This run uses the IHP SG13G2 PDK with a modified .lib file. The gates' delay, capacitance and power values were changed, so the results differ from those of the original IHP SG13G2. The other PDK files (.lef, .gds, wire RC) are unchanged.

<file path="src/rtl/dmem_access_unit.sv">
// Data-memory access controller: turns a MEM-stage lw/sw into one valid/ready
// bus transaction and stalls the pipeline until it completes.
module dmem_access_unit #(
    parameter int unsigned TIMEOUT_CYC = 255,
    parameter logic [31:0] ERR_RDATA   = 32'hDEAD_BEEF
) (
    input  logic        clk,
    input  logic        rst,
    input  logic        mem_read,
    input  logic        mem_write,
    input  logic [31:0] addr,
    input  logic [31:0] wdata,
    output logic [31:0] rdata,
    output logic        mem_stall,
    output logic        bus_req_valid,
    input  logic        bus_req_ready,
    output logic        bus_we,
    output logic [31:0] bus_addr,
    output logic [31:0] bus_wdata,
    input  logic        bus_rsp_valid,
    input  logic [31:0] bus_rsp_data,
    output logic        err_misalign,
    output logic        err_timeout,
    output logic [31:0] stall_cnt
);

    localparam int unsigned CNT_W = 16;

    typedef enum logic [1:0] {
        ST_IDLE     = 2'd0,
        ST_REQ      = 2'd1,
        ST_WAIT_RSP = 2'd2,
        ST_DONE     = 2'd3
    } state_t;

    state_t             state;
    logic [CNT_W-1:0]   to_cnt;
    logic               req;

    assign req = mem_read | mem_write;

    // Stall is combinational from IDLE so a new access stalls in its first cycle.
    assign mem_stall = rst & (((state == ST_IDLE) & req) |
                              (state == ST_REQ) |
                              (state == ST_WAIT_RSP));

    // Access FSM with registered bus fields, load data, sticky errors and stall counter.
    always_ff @(posedge clk) begin
        if (!rst) begin
            state         <= ST_IDLE;
            to_cnt        <= '0;
            bus_req_valid <= 1'b0;
            bus_we        <= 1'b0;
            bus_addr      <= '0;
            bus_wdata     <= '0;
            rdata         <= '0;
            err_misalign  <= 1'b0;
            err_timeout   <= 1'b0;
            stall_cnt     <= '0;
        end else begin
            if (mem_stall && (stall_cnt != 32'hFFFF_FFFF)) begin
                stall_cnt <= stall_cnt + 32'd1;
            end

            case (state)
                ST_IDLE: begin
                    if (req) begin
                        if (addr[1:0] != 2'b00) begin
                            err_misalign <= 1'b1;
                            rdata        <= ERR_RDATA;
                            state        <= ST_DONE;
                        end else begin
                            bus_addr      <= {addr[31:2], 2'b00};
                            bus_wdata     <= wdata;
                            bus_we        <= mem_write;
                            bus_req_valid <= 1'b1;
                            state         <= ST_REQ;
                        end
                    end
                end
                ST_REQ: begin
                    if (bus_req_ready) begin
                        bus_req_valid <= 1'b0;
                        to_cnt        <= '0;
                        state         <= ST_WAIT_RSP;
                    end
                end
                ST_WAIT_RSP: begin
                    if (bus_rsp_valid) begin
                        if (!bus_we) begin
                            rdata <= bus_rsp_data;
                        end
                        state <= ST_DONE;
                    end else if (to_cnt == CNT_W'(TIMEOUT_CYC)) begin
                        err_timeout <= 1'b1;
                        rdata       <= ERR_RDATA;
                        state       <= ST_DONE;
                    end else begin
                        to_cnt <= to_cnt + CNT_W'(1);
                    end
                end
                // Request is deliberately not sampled here to avoid re-issuing the same access.
                ST_DONE: begin
                    state <= ST_IDLE;
                end
                default: begin
                    state <= ST_IDLE;
                end
            endcase
        end
    end

endmodule

</file>
<file path="config.mk">
export PLATFORM = ihp-sg13g2
export DESIGN_NAME = dmem_access_unit
export DESIGN_NICKNAME = d
export VERILOG_FILES = /design/src/rtl/dmem_access_unit.sv
export SDC_FILE = /design/constraint.sdc
export NUM_CORES = 1
export LEC_CHECK = 0
export BUFFER_PORTS_ARGS = -buffer_cell sg13g2_buf_2
export CORE_MARGIN = 35
export CORE_UTILIZATION = 53
export CTS_CLUSTER_SIZE = 4
export DETAILED_ROUTE_END_ITERATION = 8
export LIB_FILES = /design/modified/sg13g2_stdcell_typ_1p20V_25C.lib
export PLACE_DENSITY = 0.82
export SYNTH_ARGS = -nofsm -noshare
export SYNTH_HDL_FRONTEND = slang
export SYNTH_SLANG_ARGS = --single-unit
</file>
<file path="constraint.sdc">
create_clock -name clk -period 1.1 [get_ports clk]
set_input_delay 0.165 -clock clk [delete_from_list [all_inputs] [get_ports clk]]
set_output_delay 0.165 -clock clk [all_outputs]
set_load 0.1 [all_outputs]
</file>
<file path="ihp-sg13g2_excerpts/config.mk">
# Excerpt of ihp-sg13g2/config.mk
# The design's config.mk overrides what is set with ?=.
export DONT_USE_CELLS += \
sg13g2_lgcp_1 \
sg13g2_sighold \
sg13g2_slgcp_1 \
sg13g2_dfrbp_2
export CORE_MARGIN ?= 17.5
export PLACE_DENSITY ?= 0.65
export MIN_ROUTING_LAYER    ?= Metal2
export MAX_ROUTING_LAYER    ?= Metal5
</file>
<file path="ihp-sg13g2_excerpts/tech.lef">
# Excerpt of ihp-sg13g2/lef/sg13g2_tech.lef
LAYER Metal2
  TYPE ROUTING ;
  DIRECTION VERTICAL ;
  PITCH 0.48 ;
  WIDTH 0.20 ;
END Metal2
LAYER Metal3
  TYPE ROUTING ;
  DIRECTION HORIZONTAL ;
  PITCH 0.42 ;
  WIDTH 0.20 ;
END Metal3
LAYER Metal4
  TYPE ROUTING ;
  DIRECTION VERTICAL ;
  PITCH 0.48 ;
  WIDTH 0.20 ;
END Metal4
LAYER Metal5
  TYPE ROUTING ;
  DIRECTION HORIZONTAL ;
  PITCH 0.42 ;
  WIDTH 0.20 ;
END Metal5
# Excerpt of ihp-sg13g2/lef/sg13g2_stdcell.lef
SITE CoreSite
  CLASS CORE ;
  SIZE 0.48 BY 3.78 ;
END CoreSite
</file>
<file path="ihp-sg13g2_excerpts/setRC.tcl">
# Excerpt of ihp-sg13g2/setRC.tcl
# kohm/um and pF/um, for estimates until the routed wires are extracted.
set_layer_rc -layer Metal2 -resistance 2.53519E-03 -capacitance 1.69121E-04
set_layer_rc -layer Metal3 -resistance 1.54329E-03 -capacitance 1.82832E-04
set_layer_rc -layer Metal4 -resistance 6.31424E-04 -capacitance 1.66454E-04
set_layer_rc -layer Metal5 -resistance 6.84051E-04 -capacitance 8.57431E-05
set_wire_rc -signal -resistance 2.07259E-03 -capacitance 1.73072E-04
set_wire_rc -clock -resistance 2.48603E-03 -capacitance 1.44812E-04
</file>
<file path="ihp-sg13g2_excerpts/modified/cells.lib">
/* modified .lib (not the original values) */
/* Excerpt of the modified library that the flow read. Cells: for some kinds of gate, the type with
   the most total area after synthesis of run 1. Some cells of the worst setup path after layout of
   run 1 are included. Some of that path's arcs have their delay table, with only the index points
   near the path's slews and loads. The other tables are samples, cut to their first index points.
   Everything else is left out. */
/* /design/modified/sg13g2_stdcell_typ_1p20V_25C.lib (modified) */
library (sg13g2_stdcell_typ_1p20V_25C) {
  delay_model : table_lookup;
  capacitive_load_unit (1,pf);
  leakage_power_unit : "1pW";
  time_unit : "1ns";
  voltage_unit : "1V";
  nom_voltage : 1.2;
  power_lut_template (POWER_7x7ds1) {
    variable_1 : input_transition_time;
    variable_2 : total_output_net_capacitance;
  }
  lu_table_template (TIMING_DELAY_7x7ds1) {
    variable_1 : input_net_transition;
    variable_2 : total_output_net_capacitance;
  }
  power_lut_template (passive_POWER_7x1ds1) {
    variable_1 : input_transition_time;
  }
  cell (sg13g2_a21oi_2) {
    area : 14.5152;
    cell_leakage_power : 290.761;
    pin (Y) {
      direction : "output";
      function : "!((A1*A2)+B1)";
      timing () {
        related_pin : "A1";
        timing_sense : negative_unate;
        timing_type : combinational;
        cell_rise (TIMING_DELAY_7x7ds1) {
          index_1 ("0.0186, 0.0966, 0.174");
          index_2 ("0.001, 0.0468, 0.078");
          values ( \
            "0.0452506, 0.189231, 0.285142", \
            "0.0713358, 0.223547, 0.319945", \
            "0.085054, 0.252302, 0.349913" \
          );
        }
      }
    }
    pin (A1) {
      direction : "input";
      capacitance : 0.00430165;
    }
    pin (A2) {
      direction : "input";
      capacitance : 0.00449941;
    }
    pin (B1) {
      direction : "input";
      capacitance : 0.00417368;
    }
  }
  cell (sg13g2_and2_1) {
    area : 9.072;
    cell_leakage_power : 92.1987;
    pin (X) {
      direction : "output";
      function : "(A*B)";
      timing () {
        related_pin : "A";
        timing_sense : positive_unate;
        timing_type : combinational;
        cell_rise (TIMING_DELAY_7x7ds1) {
          index_1 ("0.0186, 0.0966, 0.174");
          index_2 ("0.001, 0.0234, 0.039");
          values ( \
            "0.0596677, 0.121574, 0.160907", \
            "0.0886385, 0.151421, 0.190685", \
            "0.10765, 0.171176, 0.210643" \
          );
        }
      }
      internal_power () {
        related_pin : "B";
        rise_power (POWER_7x7ds1) {
          index_1 ("0.0186, 0.0966, 0.174");
          index_2 ("0.001, 0.0234");
          values ( \
            "0.0114426, 0.012032", \
            "0.0110816, 0.0116092", \
            "0.0110159, 0.0114556" \
          );
        }
      }
    }
    pin (A) {
      direction : "input";
      capacitance : 0.00241543;
    }
    pin (B) {
      direction : "input";
      capacitance : 0.00240931;
    }
  }
  cell (sg13g2_buf_1) {
    area : 7.2576;
    cell_leakage_power : 67.2934;
    pin (X) {
      direction : "output";
      function : "A";
    }
    pin (A) {
      direction : "input";
      capacitance : 0.00149384;
    }
  }
  cell (sg13g2_buf_2) {
    area : 9.072;
    pin (X) {
      direction : "output";
      function : "A";
      timing () {
        related_pin : "A";
        timing_sense : positive_unate;
        timing_type : combinational;
        cell_fall (TIMING_DELAY_7x7ds1) {
          index_1 ("0.0186, 0.0966");
          index_2 ("0.001, 0.0468");
          values ( \
            "0.0463963, 0.0931517", \
            "0.0739698, 0.121713" \
          );
        }
      }
    }
    pin (A) {
      direction : "input";
      capacitance : 0.00172871;
    }
  }
  cell (sg13g2_dfrbpq_1) {
    area : 48.9888;
    cell_leakage_power : 633.04;
    pin (Q) {
      direction : "output";
      function : "IQ";
    }
    pin (CLK) {
      direction : "input";
      capacitance : 0.00254811;
      internal_power () {
        rise_power (passive_POWER_7x1ds1) {
          index_1 ("0.0186, 0.0966, 0.174");
          values ( \
            "0.00905838, 0.00874161, 0.00876326" \
          );
        }
      }
    }
    pin (D) {
      direction : "input";
      capacitance : 0.00130605;
    }
    pin (RESET_B) {
      direction : "input";
      capacitance : 0.00467973;
    }
    ff (IQ,IQN) {
      clear : "RESET_B'";
      clocked_on : "CLK";
      next_state : "D";
    }
  }
  cell (sg13g2_dfrbpq_2) {
    area : 50.8032;
    pin (Q) {
      direction : "output";
      function : "IQ";
      timing () {
        related_pin : "CLK";
        timing_sense : non_unate;
        timing_type : rising_edge;
        cell_fall (TIMING_DELAY_7x7ds1) {
          index_1 ("0.0186, 0.0966");
          index_2 ("0.001, 0.0468, 0.078");
          values ( \
            "0.123429, 0.169585, 0.195529", \
            "0.151236, 0.197339, 0.223311" \
          );
        }
      }
    }
    pin (CLK) {
      direction : "input";
      capacitance : 0.00255674;
    }
    pin (D) {
      direction : "input";
      capacitance : 0.00130942;
    }
    pin (RESET_B) {
      direction : "input";
      capacitance : 0.00472026;
    }
    ff (IQ,IQN) {
      clear : "RESET_B'";
      clocked_on : "CLK";
      next_state : "D";
    }
  }
  cell (sg13g2_inv_1) {
    area : 5.4432;
    cell_leakage_power : 44.7323;
    pin (Y) {
      direction : "output";
      function : "!(A)";
    }
    pin (A) {
      direction : "input";
      capacitance : 0.00237998;
    }
  }
  cell (sg13g2_inv_2) {
    area : 7.2576;
    pin (Y) {
      direction : "output";
      function : "!(A)";
      timing () {
        related_pin : "A";
        timing_sense : negative_unate;
        timing_type : combinational;
        cell_fall (TIMING_DELAY_7x7ds1) {
          index_1 ("0.0186, 0.0966");
          index_2 ("0.001, 0.0468, 0.078");
          values ( \
            "0.0152265, 0.0630669, 0.0934173", \
            "0.0301119, 0.103179, 0.136435" \
          );
        }
      }
    }
    pin (A) {
      direction : "input";
      capacitance : 0.00471015;
    }
  }
  cell (sg13g2_mux2_1) {
    area : 18.144;
    cell_leakage_power : 209.388;
    pin (X) {
      direction : "output";
      function : "(!S*A0)+(S*A1)";
      timing () {
        related_pin : "A0";
        timing_sense : positive_unate;
        timing_type : combinational;
        cell_rise (TIMING_DELAY_7x7ds1) {
          index_1 ("0.0186, 0.0966");
          index_2 ("0.001, 0.0234");
          values ( \
            "0.0536561, 0.101618", \
            "0.0777754, 0.125964" \
          );
        }
      }
      internal_power () {
        related_pin : "S";
        rise_power (POWER_7x7ds1) {
          index_1 ("0.0186, 0.0966, 0.174");
          index_2 ("0.001, 0.0234");
          values ( \
            "0.0102568, 0.0106868", \
            "0.0101535, 0.0105618", \
            "0.0101183, 0.0104465" \
          );
        }
      }
    }
    pin (A0) {
      direction : "input";
      capacitance : 0.00216883;
    }
    pin (A1) {
      direction : "input";
      capacitance : 0.00225;
    }
    pin (S) {
      direction : "input";
      capacitance : 0.00393924;
    }
  }
  cell (sg13g2_nand2_1) {
    area : 7.2576;
    cell_leakage_power : 56.0595;
    pin (Y) {
      direction : "output";
      function : "!(A*B)";
    }
    pin (A) {
      direction : "input";
      capacitance : 0.00265506;
    }
    pin (B) {
      direction : "input";
      capacitance : 0.00273987;
    }
  }
  cell (sg13g2_nand3_1) {
    area : 9.072;
    pin (Y) {
      direction : "output";
      function : "!(A*B*C)";
      timing () {
        related_pin : "A";
        timing_sense : negative_unate;
        timing_type : combinational;
        cell_rise (TIMING_DELAY_7x7ds1) {
          index_1 ("0.0186, 0.0966, 0.174");
          index_2 ("0.001, 0.0234");
          values ( \
            "0.0230567, 0.0804485", \
            "0.0443648, 0.119131", \
            "0.0549383, 0.149871" \
          );
        }
      }
    }
    pin (A) {
      direction : "input";
      capacitance : 0.00264939;
    }
    pin (B) {
      direction : "input";
      capacitance : 0.00276873;
    }
    pin (C) {
      direction : "input";
      capacitance : 0.00274084;
    }
  }
  cell (sg13g2_nor2_1) {
    area : 7.2576;
    cell_leakage_power : 82.9235;
    pin (Y) {
      direction : "output";
      function : "!(A+B)";
      timing () {
        related_pin : "A";
        timing_sense : negative_unate;
        timing_type : combinational;
        cell_rise (TIMING_DELAY_7x7ds1) {
          index_1 ("0.0186, 0.0966");
          index_2 ("0.001, 0.0234, 0.039");
          values ( \
            "0.0331388, 0.136604, 0.20753", \
            "0.0518324, 0.161192, 0.232356" \
          );
        }
      }
    }
    pin (A) {
      direction : "input";
      capacitance : 0.00234132;
    }
    pin (B) {
      direction : "input";
      capacitance : 0.00224768;
    }
  }
  cell (sg13g2_o21ai_1) {
    area : 9.072;
    cell_leakage_power : 151.968;
    pin (Y) {
      direction : "output";
      function : "!((A1+A2)*B1)";
      timing () {
        related_pin : "A1";
        timing_sense : negative_unate;
        timing_type : combinational;
        cell_rise (TIMING_DELAY_7x7ds1) {
          index_1 ("0.0186, 0.0966");
          index_2 ("0.001, 0.0234, 0.039");
          values ( \
            "0.051468, 0.172193, 0.254858", \
            "0.0734182, 0.197145, 0.280027" \
          );
        }
      }
    }
    pin (A1) {
      direction : "input";
      capacitance : 0.00256238;
    }
    pin (A2) {
      direction : "input";
      capacitance : 0.00253886;
    }
    pin (B1) {
      direction : "input";
      capacitance : 0.00243932;
    }
  }
  cell (sg13g2_or3_1) {
    area : 12.7008;
    cell_leakage_power : 108.511;
    pin (X) {
      direction : "output";
      function : "(A+B+C)";
    }
    pin (A) {
      direction : "input";
      capacitance : 0.0025164;
    }
    pin (B) {
      direction : "input";
      capacitance : 0.0024518;
    }
    pin (C) {
      direction : "input";
      capacitance : 0.00233099;
    }
  }
  cell (sg13g2_or4_1) {
    area : 14.5152;
    pin (X) {
      direction : "output";
      function : "(A+B+C+D)";
      timing () {
        related_pin : "B";
        timing_sense : positive_unate;
        timing_type : combinational;
        cell_fall (TIMING_DELAY_7x7ds1) {
          index_1 ("0.0186, 0.0966");
          index_2 ("0.001, 0.0234");
          values ( \
            "0.13418, 0.198511", \
            "0.15381, 0.218256" \
          );
        }
      }
    }
    pin (A) {
      direction : "input";
      capacitance : 0.00251021;
    }
    pin (B) {
      direction : "input";
      capacitance : 0.00242224;
    }
    pin (C) {
      direction : "input";
      capacitance : 0.00239046;
    }
    pin (D) {
      direction : "input";
      capacitance : 0.00231082;
    }
  }
  cell (sg13g2_tiehi) {
    area : 7.2576;
    cell_leakage_power : 60.9694;
    pin (L_HI) {
      direction : "output";
      function : "1";
    }
  }
  cell (sg13g2_xor2_1) {
    area : 14.5152;
    cell_leakage_power : 212.54;
    pin (X) {
      direction : "output";
      function : "(A^B)";
      timing () {
        related_pin : "A";
        timing_sense : non_unate;
        timing_type : combinational;
        cell_rise (TIMING_DELAY_7x7ds1) {
          index_1 ("0.0186, 0.0966");
          index_2 ("0.001, 0.0234");
          values ( \
            "0.0657733, 0.213547", \
            "0.0978204, 0.250619" \
          );
        }
      }
    }
    pin (A) {
      direction : "input";
      capacitance : 0.00528565;
    }
    pin (B) {
      direction : "input";
      capacitance : 0.00472476;
    }
  }
}
</file>
(results with the modified .lib)
Word-level counts from Yosys, hierarchy flattened
Cells that the tools add are included.
Widths: inputs -> output; s select.

storage, ports and cells
  register bits = 148
  input bits = 102
  output and inout bits = 133
  logic and storage cells = 65

cells by class
  add/sub/neg operators = 2
  equal/unequal tests = 13
  mux-type cells = 20
  bitwise gates (word level) = 7
  reduce and logical (&&, ||, !) cells = 13

operators with widths
  cell                   number
  $mux 32                5
  $pmux 32 s2            1
  $mux 16                3
  $add 32x1->32 const B  1
  $ne 32x32->1 const B   1
  $pmux 16 s2            1
  $add 16x1->16 const B  1
  $eq 16x8->1 const B    1
  $reduce_and 3->1       4
  $mux 2                 5
  $ne 2x2->1 const B     5
  $pmux 2 s4             1
  $reduce_and 4->1       2
  $reduce_bool 2->1      4
  $reduce_and 5->1       1
  $eq 2x2->1 const B     2
  $mux 1                 3
  $ne 3x2->1 const B     1
  $ne 3x3->1 const B     1
  $or 1x1->1             3
  $and 1x1->1            2
  $eq 2x1->1 const B     1
  $logic_not 2->1        1
  $ne 2x1->1 const B     1
  3 further kinds        4

Logic depth before layout (Yosys ltp)
Gate-level depths: netlist of run 1.

  word-level depth = 6
  gate-level depth with buffers = 10
  mapped depth without buffers = 6

Worst setup path before layout of run 1
Ideal clock, no wire load.

  path kind = register -> register
  start point = register stall_cnt[7]
  end point = register stall_cnt[21]
  library setup time = 0.088 ns
  data arrival time = 1.220 ns
  required time = 1.012 ns
  path slack = -0.208 ns
  stages on the path, launching flop included = 10
  path buffers = 4
  period minus slack after synthesis = 1.308 ns
  cells stage by stage = dfrbpq_1 -> buf_4 -> and4_1 -> buf_4 -> and3_1 -> buf_2 -> nand4_1 -> buf_4 -> nor4_1 -> mux2_1

between the ends
  longest elaborated chain between the ends = 2
  elaborated cells on any way between the ends = 3
  classes of those cells = add/sub (1); eq/ne (1); reduce/logical (1)

RTL lines
  item                                                                   RTL line  RTL
  start, declared                                                        24        output logic [31:0] stall_cnt
  start signal, assigned                                                 62        stall_cnt <= stall_cnt + 32'd1;
  parallel branches: the longest is 2 deep, another holds $add 32x1->32  -

Parallel ways; which one is timed is not known.
A chain may end at the register's enable or synchronous reset.

Final worst setup path of run 1
  start point = register state[1]
  end point = output port mem_stall

between the ends
  longest elaborated chain between the ends = 5
  elaborated cells on any way between the ends = 7
  classes of those cells = eq/ne (2); bitwise (4); reduce/logical (1)

RTL lines
  item                    RTL line  RTL
  start, declared         36        state_t state;
  start signal, assigned  50        state <= ST_IDLE;
  start signal, assigned  71        state <= ST_DONE;
  start signal, assigned  77        state <= ST_REQ;
  $logic_not 2->1         43        assign mem_stall = rst & (((state == ST_IDLE) & req) |
  $and 1x1->1             43
  $or 1x1->1              43
  $or 1x1->1 (*)          44        (state == ST_REQ) |
  $and 1x1->1 (*)         43
  end, declared           14        output logic mem_stall,

Mark *: on every way between the ends. The rest lies on a longest branch, timed or not.

The excerpt's cells in the synthesized netlist of run 1
instances and area
  cell                           number  area (µm²)
  dfrbpq_1                       148     7,250.3
  mux2_1                         75      1,360.8
  and2_1                         81      734.8
  o21ai_1                        69      626.0
  a21oi_2                        37      537.1
  buf_1                          45      326.6
  or3_1                          22      279.4
  nor2_1                         38      275.8
  nand2_1                        32      232.2
  inv_1                          39      212.3
  nand3_1                        16      145.2
  buf_2                          11      99.8
  or4_1                          1       14.5
  xor2_1                         1       14.5
  tiehi                          1       7.3
  types not in the excerpt (21)  111     1,384.3
  all cells                      727     13,500.9

Worst setup path after layout of run 1, arc by arc
Loads are pin plus wire capacitance. Wire resistance can move a delay away from a plain table lookup.

launch
  path kind = register -> output
  clock arrival at the launching flip-flop = 0.2322 ns

arcs
  cell      pins    edges       wire delay to the input (ns)  slew at the input (ns)  output load (pF)  cell delay (ns)  output arrival (ns)
  dfrbpq_2  CLK->Q  rise->fall  0.0000                        0.0194                  0.0178            0.1405           0.3727
  or4_1     B->X    fall->fall  0.0003                        0.0296                  0.0048            0.1478           0.5208
  nand3_1   A->Y    fall->rise  0.0000                        0.0344                  0.0024            0.0311           0.5519
  buf_2     A->X    rise->rise  0.0000                        0.0296                  0.0153            0.0632           0.6151
  inv_2     A->Y    rise->fall  0.0004                        0.0317                  0.0135            0.0318           0.6473
  buf_2     A->X    fall->fall  0.0001                        0.0246                  0.0287            0.0766           0.7240
  buf_8     A->X    fall->fall  0.0006                        0.0424                  0.0212            0.0619           0.7865
  buf_8     A->X    fall->fall  0.0002                        0.0182                  0.1034            0.0737           0.8604

end of the path
  data arrival time = 0.8624 ns
  required time = 0.9350 ns
  path slack = 0.0726 ns

(results with the modified .lib)
==> metrics.cfg, run 1 <==
[power_and_ir_drop]
p_sw_w=0.00306
clock_power_share_pct=42.2
total_power_w=0.0143
power.density_nw_per_um2=781
ir_worst_vdd_mv=8.37
p_int_w=0.0113
p_seq_share_pct=44.3
p_comb_share_pct=13.5
switching_share_pct=21.3
p_leak_nw=528

[clock_network]
cts.clk_slew.worst_paths_ns=0.02
cts_max_level=5
clockBufferDepth=3
cts_tree=done
numCtsBuffers=49
clk_latency_ns=0.24
cts_sinks=148
cts_hold_buf=0
clock-root-buffer=buf_8

[finish]
area_growth_pct=35.9
seqCellArea_um2=7290
multiInputGateArea_um2=5250
drive_above_1_share_pct=31.6
nets=1280
antenna_cells=0
fill_cells=1044
finish.utilization_pct=74.3
final_cells=1189

[sta]
setup-violations-final=0
setup_tns_ns=0
fin_skew_ns=0.00886
min_period_ns=1.03
slew_viol_final=0
max_freq_mhz=973
tightest_slew_ns=0.259
drv_fanout=1
finalCritPeriodShare_pct=93.4
relSlewSlack_pct=89.7
fin_ws_ns=0.0726
finalHoldViolations=0

[grt]
grt_overflow_total=0
grt_pass1_vias=6402
grt_antenna_before_repair=0
grt_pass1_wl_mm=47.5
grt_usage_pct=8.08
grt_max_degree=17

[die]
io_pins=235
n_tap_cell=0
fp-row-count=41
die_height_um=230
start_util_pct=54.7
die_w_um=230
core_area_um2=24700
dieArea_um2=52700

[detailed_routing]
wl_mm=33.2
drcViolationCount=0
first_pass_iters=4
drt_iter0_markers=352
wl_per_cell_um=27.9
num_vias=6206
detail_route.vias_per_cell=5.22
ant_nets=0

[place]
gp_congestion=0.620
port_buffers=232
post-place-ws_ns=0.0260
place_inst=1116
dp.final_hpwl_mm=26.7

[logic_synthesis]
yosys-top-cells-area=dfrbpq_1 54%, mux2_1 10%, and2_1 5.4%, o21ai_1 4.6%, a21oi_2 4.0%
ys_types=36
syn_inst=727
synth.cell_area_um2=13500
ys_warn_count=1
synth_top_area_share_pct=53.7
syn_area_per_cell_um2=18.6
seq_area_frac_synth_pct=53.7
yosys.area.top_type=dfrbpq_1
ys_seq_elements=148

[hold_path]
worstHoldStart=bus_rsp_data[24]
hold_class=input port to register

[worst_setup_path]
crit_arrival_ns=0.86
critical-path-max-stage-delay_ns=0.15
cp-start-kind=register
criticalPathCategory=register to primary output
cp-end-kind=primary output
worstPathRequired_ns=0.94
crit_fanout=6
critPathTopFamily=buffers and inverters
critPathBufInv=5
r2r-start=stall_cnt[23]$_SDFFE_PN0P_
setup.worst_path.start=state[1]$_SDFFE_PN0P_
crit_slowest_cell=or4_1
cp_cell_sequence=or4_1, nand3_1, buf_2, inv_2, buf_2, buf_8, buf_8

[outcome]
status=finished with violations
violations=fanout limit

[run]
max_cap_viol_count=0

## final timing paths
| kind | endpoint | slack (ns) | depth (start not counted) |
|---|---|---|---|
| worst min register to register | rdata[20]$_SDFFE_PN0P_ | 0.21 | 2 |
| worst max-delay path | mem_stall | 0.07 | 7 |
| worst min-delay path | rdata[24]$_SDFFE_PN0P_ | 0.05 | 3 |
| worst max register to register | stall_cnt[13]$_SDFFE_PN0P_ | 0.09 | 6 |
## cell usage in the layout (no fill, tap or decap), drive strengths merged, types with 13 or more instances in the layout
cell,n
nor2,40
o21ai,69
buf,386
dfrbpq,148
and2,81
nor3,13
tiehi,148
nand2,32
a21oi,59
or3,25
nand4,21
inv,39
mux2,75
nand3,16
## flip-flops by register name, indices dropped and copies added (netlist names), 2 cells and up
register,count
bus_wdata,32
rdata,32
stall_cnt,32
bus_addr,30
to_cnt,16
state,2
## layout make-up
type,count,share of cell area (%)
inverters,39,1.17
multi-input cells,466,28.6
clock buffers,62,9.18
repair buffers,324,15.4
flip-flops and latches,148,39.7
tie cells,150,5.93
## tightest hold or removal path: stages
cell     delay [ns]
buf_2          0.04
nand2_1        0.02
o21ai_1        0.03
## Yosys cell counts, drive strengths merged
cell type    n
a21oi       59
nand3b       2
nor4         5
and2        81
or3         25
nor2        40
xor2         1
dfrbpq     148
nand2       32
nand2b       3
a21o         1
nand3       16
a22oi        2
a221oi       1
and3         2
inv         39
nor3        13
mux2        75
or4          2
o21ai       69
nand4       21
nor2b        4
tiehi        1
tielo        1
or2          6
buf         72
and4         6
## stage by stage
step                      hold WS, ns  instance area [um^2]
after global routing           0.0203                 18400
final                          0.0462                 18400
after global placement          0.205                 16500
after floorplan                 0.205                 14600
after detailed placement        0.210                 16500
after CTS                      0.0392                 18300
## power by group through the flow
stage               Sequential [W]  Combinational (W)  Clock [W]
floorplan                  0.00719           0.000617          0
global placement           0.00637            0.00187          0
detailed placement         0.00638            0.00188          0
CTS                        0.00635            0.00191    0.00610
global route               0.00637            0.00205    0.00635
finish                     0.00635            0.00193    0.00606
## layer usage
metal   vias up  wire [um]  global-route usage (%)
Metal1     3343          -                       -
Metal2     2748      18200                    20.2
Metal3      111      14400                    12.8
Metal4        4        609                  0.0825
Metal5        -         12                       0
## repair_timing
action | in CTS | in global routing
resized for setup | 5 | 8
pin swaps | 1 | 4
setup buffers | 2 | 9
endpoints found under the setup margin | 1 | 35
## logic make-up after synthesis
family | count (synthesis) | share of synthesized area [%]
muxes | 75 | 10.1
DFF | 148 | 53.7
xor gates and xnor gates | 1 | 0.108
AOI/OAI and AO/OA | 132 | 10.5
and+or+nand+nor | 258 | 18.2
other | 2 | 0.108
buffers and inverters | 111 | 7.38
Power figures use the tool's default switching activity.
==> run 2: changes to the inputs <==
Settings changed: REMOVE_ABC_BUFFERS set to 1, SLEW_MARGIN set to 20.
(results with the modified .lib)
==> metrics.cfg, run 2 (synthesis results as in run 1) <==
[detailed_routing]
drcViolationCount=0  ; unchanged
num_vias=6550  ; was 6206
ant_nets=0  ; unchanged
detail_route.vias_per_cell=5.54  ; was 5.22
wl_per_cell_um=30.8  ; was 27.9 um
first_pass_iters=4  ; unchanged
wl_mm=36.4  ; was 33.2 mm
drt_iter0_markers=457  ; was 352

[clock_network]
numCtsBuffers=49  ; unchanged
clk_latency_ns=0.23  ; was 0.24 ns
clock-root-buffer=buf_8  ; unchanged
cts_setup_buffers=0  ; was 2
cts_hold_buf=0  ; unchanged
clockBufferDepth=3  ; unchanged
cts_max_level=5  ; unchanged
cts_sinks=148  ; unchanged
cts.clk_slew.worst_paths_ns=0.02  ; about the same
cts_tree=done  ; unchanged

[outcome]
status=finished with violations  ; unchanged
violations=fanout limit  ; unchanged

[sta]
relSlewSlack_pct=92.5  ; was 89.7%
setup-violations-final=0  ; unchanged
tightest_slew_ns=0.189  ; was 0.259 ns
setup_tns_ns=0  ; unchanged
drv_fanout=1  ; unchanged
finalHoldViolations=0  ; unchanged
rsz0062_at_grt=true
max_freq_mhz=933  ; was 973 MHz
fin_ws_ns=0.0285  ; was 0.0726 ns
finalCritPeriodShare_pct=97.4  ; was 93.4%
fin_skew_ns=0.0105  ; was 0.00886 ns
slew_viol_final=0  ; unchanged
min_period_ns=1.07  ; was 1.03 ns

[worst_setup_path]
crit_arrival_ns=1.21  ; was 0.86 ns
criticalPathCategory=register to register  ; was register to primary output
cp-start-kind=register  ; unchanged
cp_cell_sequence=nand4_1, nor4_2, and4_2, buf_1, o21ai_1, a21oi_2  ; was or4_1, nand3_1, buf_2, inv_2, buf_2, buf_8, buf_8
critical-path-max-stage-delay_ns=0.24  ; was 0.15 ns
crit_slowest_cell=and4_2  ; was or4_1
cp-end-kind=register  ; was primary output
crit_fanout=7  ; was 6
worstPathRequired_ns=1.23  ; was 0.94 ns

[power_and_ir_drop]
power.density_nw_per_um2=786  ; was 781 nW/um^2
ir_worst_vdd_mv=8.96  ; was 8.37 mV
p_leak_nw=537  ; was 528 nW

[finish]
drive_above_1_share_pct=29.8  ; was 31.6%
layout.cells.most_common=buf_2  ; unchanged
top_regs=bus_wdata (32), rdata (32), stall_cnt (32)  ; unchanged
nets=1275  ; was 1280
layout_common_cells=243 x buf_2, 148 x dfrbpq_1, 148 x tiehi  ; was 241 x buf_2, 148 x tiehi, 126 x dfrbpq_1
antenna_cells=0  ; unchanged
area_growth_pct=35.1  ; was 35.9%
fin_area_um2=18200  ; was 18400 um^2
fill_cells=1035  ; was 1044

[grt]
grt_antenna_before_repair=0  ; unchanged
grt_max_degree=17  ; unchanged
grt_overflow_total=0  ; unchanged
grt_usage_pct=8.92  ; was 8.08%
grt_pass1_vias=6681  ; was 6402
grt_pass1_wl_mm=51.9  ; was 47.5 mm

[place]
post-place-ws_ns=0.0677  ; was 0.0260 ns
dp.final_hpwl_mm=28.0  ; was 26.7 mm
place_area_um2=16500  ; about the same
port_buffers=232  ; unchanged
gp_congestion=0.621  ; was 0.620

[die]
die_height_um=230  ; unchanged
core_area_um2=24700  ; unchanged
dieArea_um2=52700  ; unchanged
io_pins=235  ; unchanged
fp-row-count=41  ; unchanged
die_w_um=230  ; unchanged
n_tap_cell=0  ; unchanged
start_util_pct=54.7  ; unchanged

[hold_path]
hold_class=input port to register  ; unchanged

[run]
max_cap_viol_count=0  ; unchanged

[run 2: critical path: cells and delay by family, from the launching register on]
family	cells	cell delay, ns
AOI/OAI and AO/OA	2	0.16
buffers and inverters	1	0.10
DFF	1	0.16
and+or+nand+nor	3	0.56
[run 2: per-stage QoR]
| stage | power (W) | hold slack (ns) | utilization, % | std cells |
|---|---|---|---|---|
| detailed placement | 0.00827 | 0.208 | 67.0 | 1122 |
| finish | 0.0143 | 0.0526 | 73.9 | 1183 |
| CTS | 0.0144 | 0.0357 | 73.8 | 1183 |
| floorplan | 0.00773 | 0.205 | - | 803 |
| global placement | 0.00824 | 0.205 | 67.0 | 1122 |
| global route | 0.0148 | 0.0168 | 73.9 | 1183 |
[run 2: timing repair]
action | in CTS | in global routing
pin swaps | 0 | 2
endpoints found under the setup margin | 1 | 13
resized for setup | 1 | 5
[run 2: final cells by class]
cell class | count | area, um^2 | area share [%]
clock buffers | 61 | 1680 | 9.20
repair buffers | 319 | 2770 | 15.2
inverters | 39 | 212 | 1.16
tie cells | 150 | 1090 | 5.97
multi-input cells | 466 | 5240 | 28.7
flip-flops and latches | 148 | 7250 | 39.7
[run 2: where the power goes]
part	internal [W]	switching, W
registers	0.00626	0.0000796
logic	0.000535	0.00141
clock network	0.00444	0.00161
total	0.0112	0.00310
[run 2: layer usage]
metal   wire (um)  vias up  track usage (%)
Metal1          -     3328                -
Metal2      20000     3028             23.6
Metal3      15000      191             13.0
Metal4       1410        3            0.149
Metal5         45        -                0
[run 2: final timing paths]
path                            depth (start not counted)                  startpoint  slack [ns]                         to
worst max-delay path                                    6  stall_cnt[30]$_SDFFE_PN0P_        0.03  stall_cnt[8]$_SDFFE_PN0P_
worst min-delay path                                    3             bus_rsp_data[8]        0.05      rdata[8]$_SDFFE_PN0P_
worst max register to register                          6  stall_cnt[30]$_SDFFE_PN0P_        0.03  stall_cnt[8]$_SDFFE_PN0P_
worst min register to register                          2       rdata[4]$_SDFFE_PN0P_        0.21      rdata[4]$_SDFFE_PN0P_
==> run 3: changes to the inputs <==
Settings changed: ABC_AREA set to 1, CORE_UTILIZATION 53 to 52.
(results with the modified .lib)
==> metrics.cfg, run 3 <==
[logic_synthesis]
yosys.area.top_type=dfrbpq_1  ; unchanged
synth_top_area_share_pct=56.9  ; was 53.7%
yosys-top-cells-area=dfrbpq_1 57%, nor2_1 7.9%, o21ai_1 6.8%, nor3_1 6.3%, a21oi_1 5.8%  ; was dfrbpq_1 54%, mux2_1 10%, and2_1 5.4%, o21ai_1 4.6%, a21oi_2 4.0%
netlist_top_cells_count=148 x dfrbpq_1, 138 x nor2_1, 106 x inv_1  ; was 148 x dfrbpq_1, 81 x and2_1, 75 x mux2_1
syn_inst=812  ; was 727
syn_area_per_cell_um2=15.7  ; was 18.6 um^2
synth_flop_cell=dfrbpq_1  ; unchanged
ys_seq_elements=148  ; unchanged
seq_area_frac_synth_pct=56.9  ; was 53.7%
synth.cell_area_um2=12700  ; was 13500 um^2
synth_most_common_cell=dfrbpq_1  ; unchanged
ys_types=28  ; was 36
ys_warn_count=1  ; unchanged

[detailed_routing]
drt_iter0_markers=418  ; was 457
first_pass_iters=4  ; unchanged
ant_nets=0  ; unchanged
wl_per_cell_um=27.3  ; was 30.8 um
wl_mm=37.0  ; was 36.4 mm
detail_route.vias_per_cell=5.25  ; was 5.54
num_vias=7114  ; was 6550
drcViolationCount=0  ; unchanged

[power_and_ir_drop]
p_int_w=0.0114  ; was 0.0112 W
p_comb_share_pct=17.3  ; was 13.5%
ir_worst_vdd_mv=9.46  ; was 8.96 mV
p_sw_w=0.00378  ; was 0.00310 W
switching_share_pct=24.8  ; was 21.6%
p_leak_nw=440  ; was 537 nW
total_power_w=0.0152  ; was 0.0143 W
power.density_nw_per_um2=811  ; was 786 nW/um^2
p_seq_share_pct=42.9  ; was 44.2%
clock_power_share_pct=39.9  ; was 42.2%

[sta]
finalCritPeriodShare_pct=156  ; was 97.4%
finalHoldViolations=0  ; unchanged
setup-violations-final=32  ; was 0
max_freq_mhz=583  ; was 933 MHz
fin_skew_ns=0.00374  ; was 0.0105 ns
slew_viol_final=0  ; unchanged
tightest_slew_ns=0.191  ; was 0.189 ns
drv_fanout=1  ; unchanged
rsz0062_at_grt=true  ; unchanged
fin_ws_ns=-0.614  ; was 0.0285 ns
min_period_ns=1.71  ; was 1.07 ns
relSlewSlack_pct=92.4  ; was 92.5%
whs_ns=0.0657  ; was 0.0526 ns

[finish]
antenna_cells=0  ; unchanged
area_growth_pct=47.3  ; was 35.1%
final_cells=1354  ; was 1183
drive_above_1_share_pct=29.7  ; was 29.8%
fill_cells=916  ; was 1035
layout_common_cells=245 x buf_2, 148 x dfrbpq_1, 148 x tiehi  ; was 243 x buf_2, 148 x dfrbpq_1, 148 x tiehi
top_regs=bus_wdata (32), rdata (32), stall_cnt (32)  ; unchanged
layout.cells.most_common=buf_2  ; unchanged
finish.utilization_pct=79.4  ; was 73.9%
nets=1446  ; was 1275

[run]
max_cap_viol_count=0  ; unchanged

[grt]
grt_overflow_total=0  ; unchanged
grt_pass1_wl_mm=51.4  ; was 51.9 mm
grt_max_degree=17  ; unchanged
grt_antenna_before_repair=0  ; unchanged
grt_pass1_vias=6989  ; was 6681
grt_usage_pct=8.99  ; was 8.92%

[worst_setup_path]
cp-start-kind=register  ; unchanged
worst_r2r_path_depth=17  ; was 6
crit_fanout=8  ; was 7
worstPathRequired_ns=1.24  ; was 1.23 ns
r2r-start=stall_cnt[0]$_SDFFE_PN0P_  ; was stall_cnt[30]$_SDFFE_PN0P_
crit_arrival_ns=1.86  ; was 1.21 ns
cp-end-kind=register  ; unchanged
regToRegSetupSlack_ns=-0.61  ; was 0.03 ns
criticalPathCategory=register to register  ; unchanged
r2r_end=stall_cnt[20]$_SDFFE_PN0P_  ; was stall_cnt[8]$_SDFFE_PN0P_

[die]
n_tap_cell=0  ; unchanged
fp-row-count=40  ; was 41
io_pins=235  ; unchanged
core_area_um2=23700  ; was 24700 um^2
dieArea_um2=51300  ; was 52700 um^2
start_util_pct=53.9  ; was 54.7%
die_w_um=227  ; was 230 um
die_height_um=227  ; was 230 um

[outcome]
status=finished with violations  ; unchanged
violations=fanout limit, setup timing  ; was fanout limit

[hold_path]
min_to=bus_addr[28]$_SDFFE_PN0P_  ; was rdata[8]$_SDFFE_PN0P_
worstHoldStart=addr[28]  ; was bus_rsp_data[8]
min_path_cells=3  ; unchanged
hold_class=input port to register  ; unchanged

[clock_network]
cts_tree=done  ; unchanged
clock-root-buffer=buf_8  ; unchanged
numCtsBuffers=49  ; unchanged
cts_hold_buf=0  ; unchanged
cts_max_level=5  ; unchanged
cts.clk_slew.worst_paths_ns=0.02  ; about the same
clk_latency_ns=0.23  ; about the same
cts_sinks=148  ; unchanged
clockBufferDepth=3  ; unchanged

[place]
place_inst=1262  ; was 1122
port_buffers=232  ; unchanged
dp.final_hpwl_mm=28.0  ; about the same
post-place-ws_ns=-0.352  ; was 0.0677 ns
gp_congestion=0.611  ; was 0.621

## run 3: cell count changes after synthesis, sizes merged, moves of 19 or more
cell / previous run / this run
a21oi: 59 / 82
and2: 81 / 1
buf: 72 / 50
inv: 39 / 107
mux2: 75 / 0
nand4: 21 / 2
nor2: 40 / 143
nor2b: 4 / 26
nor3: 13 / 95
o21ai: 69 / 95
or3: 25 / 0
## run 3: power groups by stage
stage               sequential (W)  clock [W]  combinational [W]
floorplan                  0.00780          0           0.000507
global placement           0.00654          0            0.00250
detailed placement         0.00655          0            0.00254
CTS                        0.00652    0.00609            0.00257
global route               0.00655    0.00635            0.00279
finish                     0.00652    0.00607            0.00263
## run 3: critical path, stage by stage, from the launching register on
cell and delay (ns):
dfrbpq_1 0.13, nand2_2 0.05, nor3_2 0.07, nand3_1 0.08
nor3_2 0.09, nand3_1 0.14, nor3_2 0.10, nand3_1 0.11
nor3_2 0.09, nand3_1 0.12, nor3_2 0.11, nand3_1 0.12
nor3_2 0.10, buf_2 0.07, buf_8 0.06, nor2b_1 0.04
nor2_1 0.06, nor2b_1 0.08
## run 3: cell families after synthesis
| group | after synthesis | synth area share [%] |
|---|---|---|
| compound gates | 177 | 12.6 |
| simple gates | 320 | 21.2 |
| flops | 148 | 56.9 |
| buf+inv | 157 | 8.30 |
| other cells | 2 | 0.114 |
| xor+xnor | 8 | 0.911 |
## run 3: worst max path at each step
stage | slack, ns | from | to | cells past startpoint
2_1_floorplan | -1.06 | addr[1] | bus_addr[10]$_SDFFE_PN0P_ | 4
3_3_place_gp | -0.28 | stall_cnt[1]$_SDFFE_PN0P_ | stall_cnt[19]$_SDFFE_PN0P_ | 17
3_5_place_dp | -0.35 | stall_cnt[1]$_SDFFE_PN0P_ | stall_cnt[1]$_SDFFE_PN0P_ | 16
4_1_cts | -0.35 | stall_cnt[1]$_SDFFE_PN0P_ | stall_cnt[13]$_SDFFE_PN0P_ | 16
5_1_grt | -0.73 | stall_cnt[0]$_SDFFE_PN0P_ | stall_cnt[20]$_SDFFE_PN0P_ | 17
6_report | -0.61 | stall_cnt[0]$_SDFFE_PN0P_ | stall_cnt[20]$_SDFFE_PN0P_ | 17
## run 3: metal layers
layer	track usage (%)	wire, um	up-vias
Metal1	-	-	3674
Metal2	22.6	19300	3187
Metal3	13.9	15600	253
Metal4	0.376	2090	0
Metal5	0	0	-
## run 3: metrics by stage
| step | instance area [um^2] | TNS [ns] |
|---|---|---|
| after floorplan | 13400 | -126.35 |
| after global placement | 16300 | -7.91 |
| after detailed placement | 16300 | -10.61 |
| after CTS | 18200 | -10.22 |
| after global routing | 18800 | -22.19 |
| final | 18800 | -18.53 |
## run 3: final cells by class
type                       instances  area [um^2]  share of cell area, %
clock buffer                      61         1680                   8.94
timing repair buffer             383         3440                   18.3
tie                              150         1090                   5.80
multi-input combinational        505         4730                   25.2
sequential                       148         7250                   38.6
inverter                         107          591                   3.15
## run 3: what timing repair did
item	CTS	global route
endpoints found under the setup margin	35	68
setup buffers	20	17
cloned	0	0
pin swaps	4	41
resized for setup	18	79
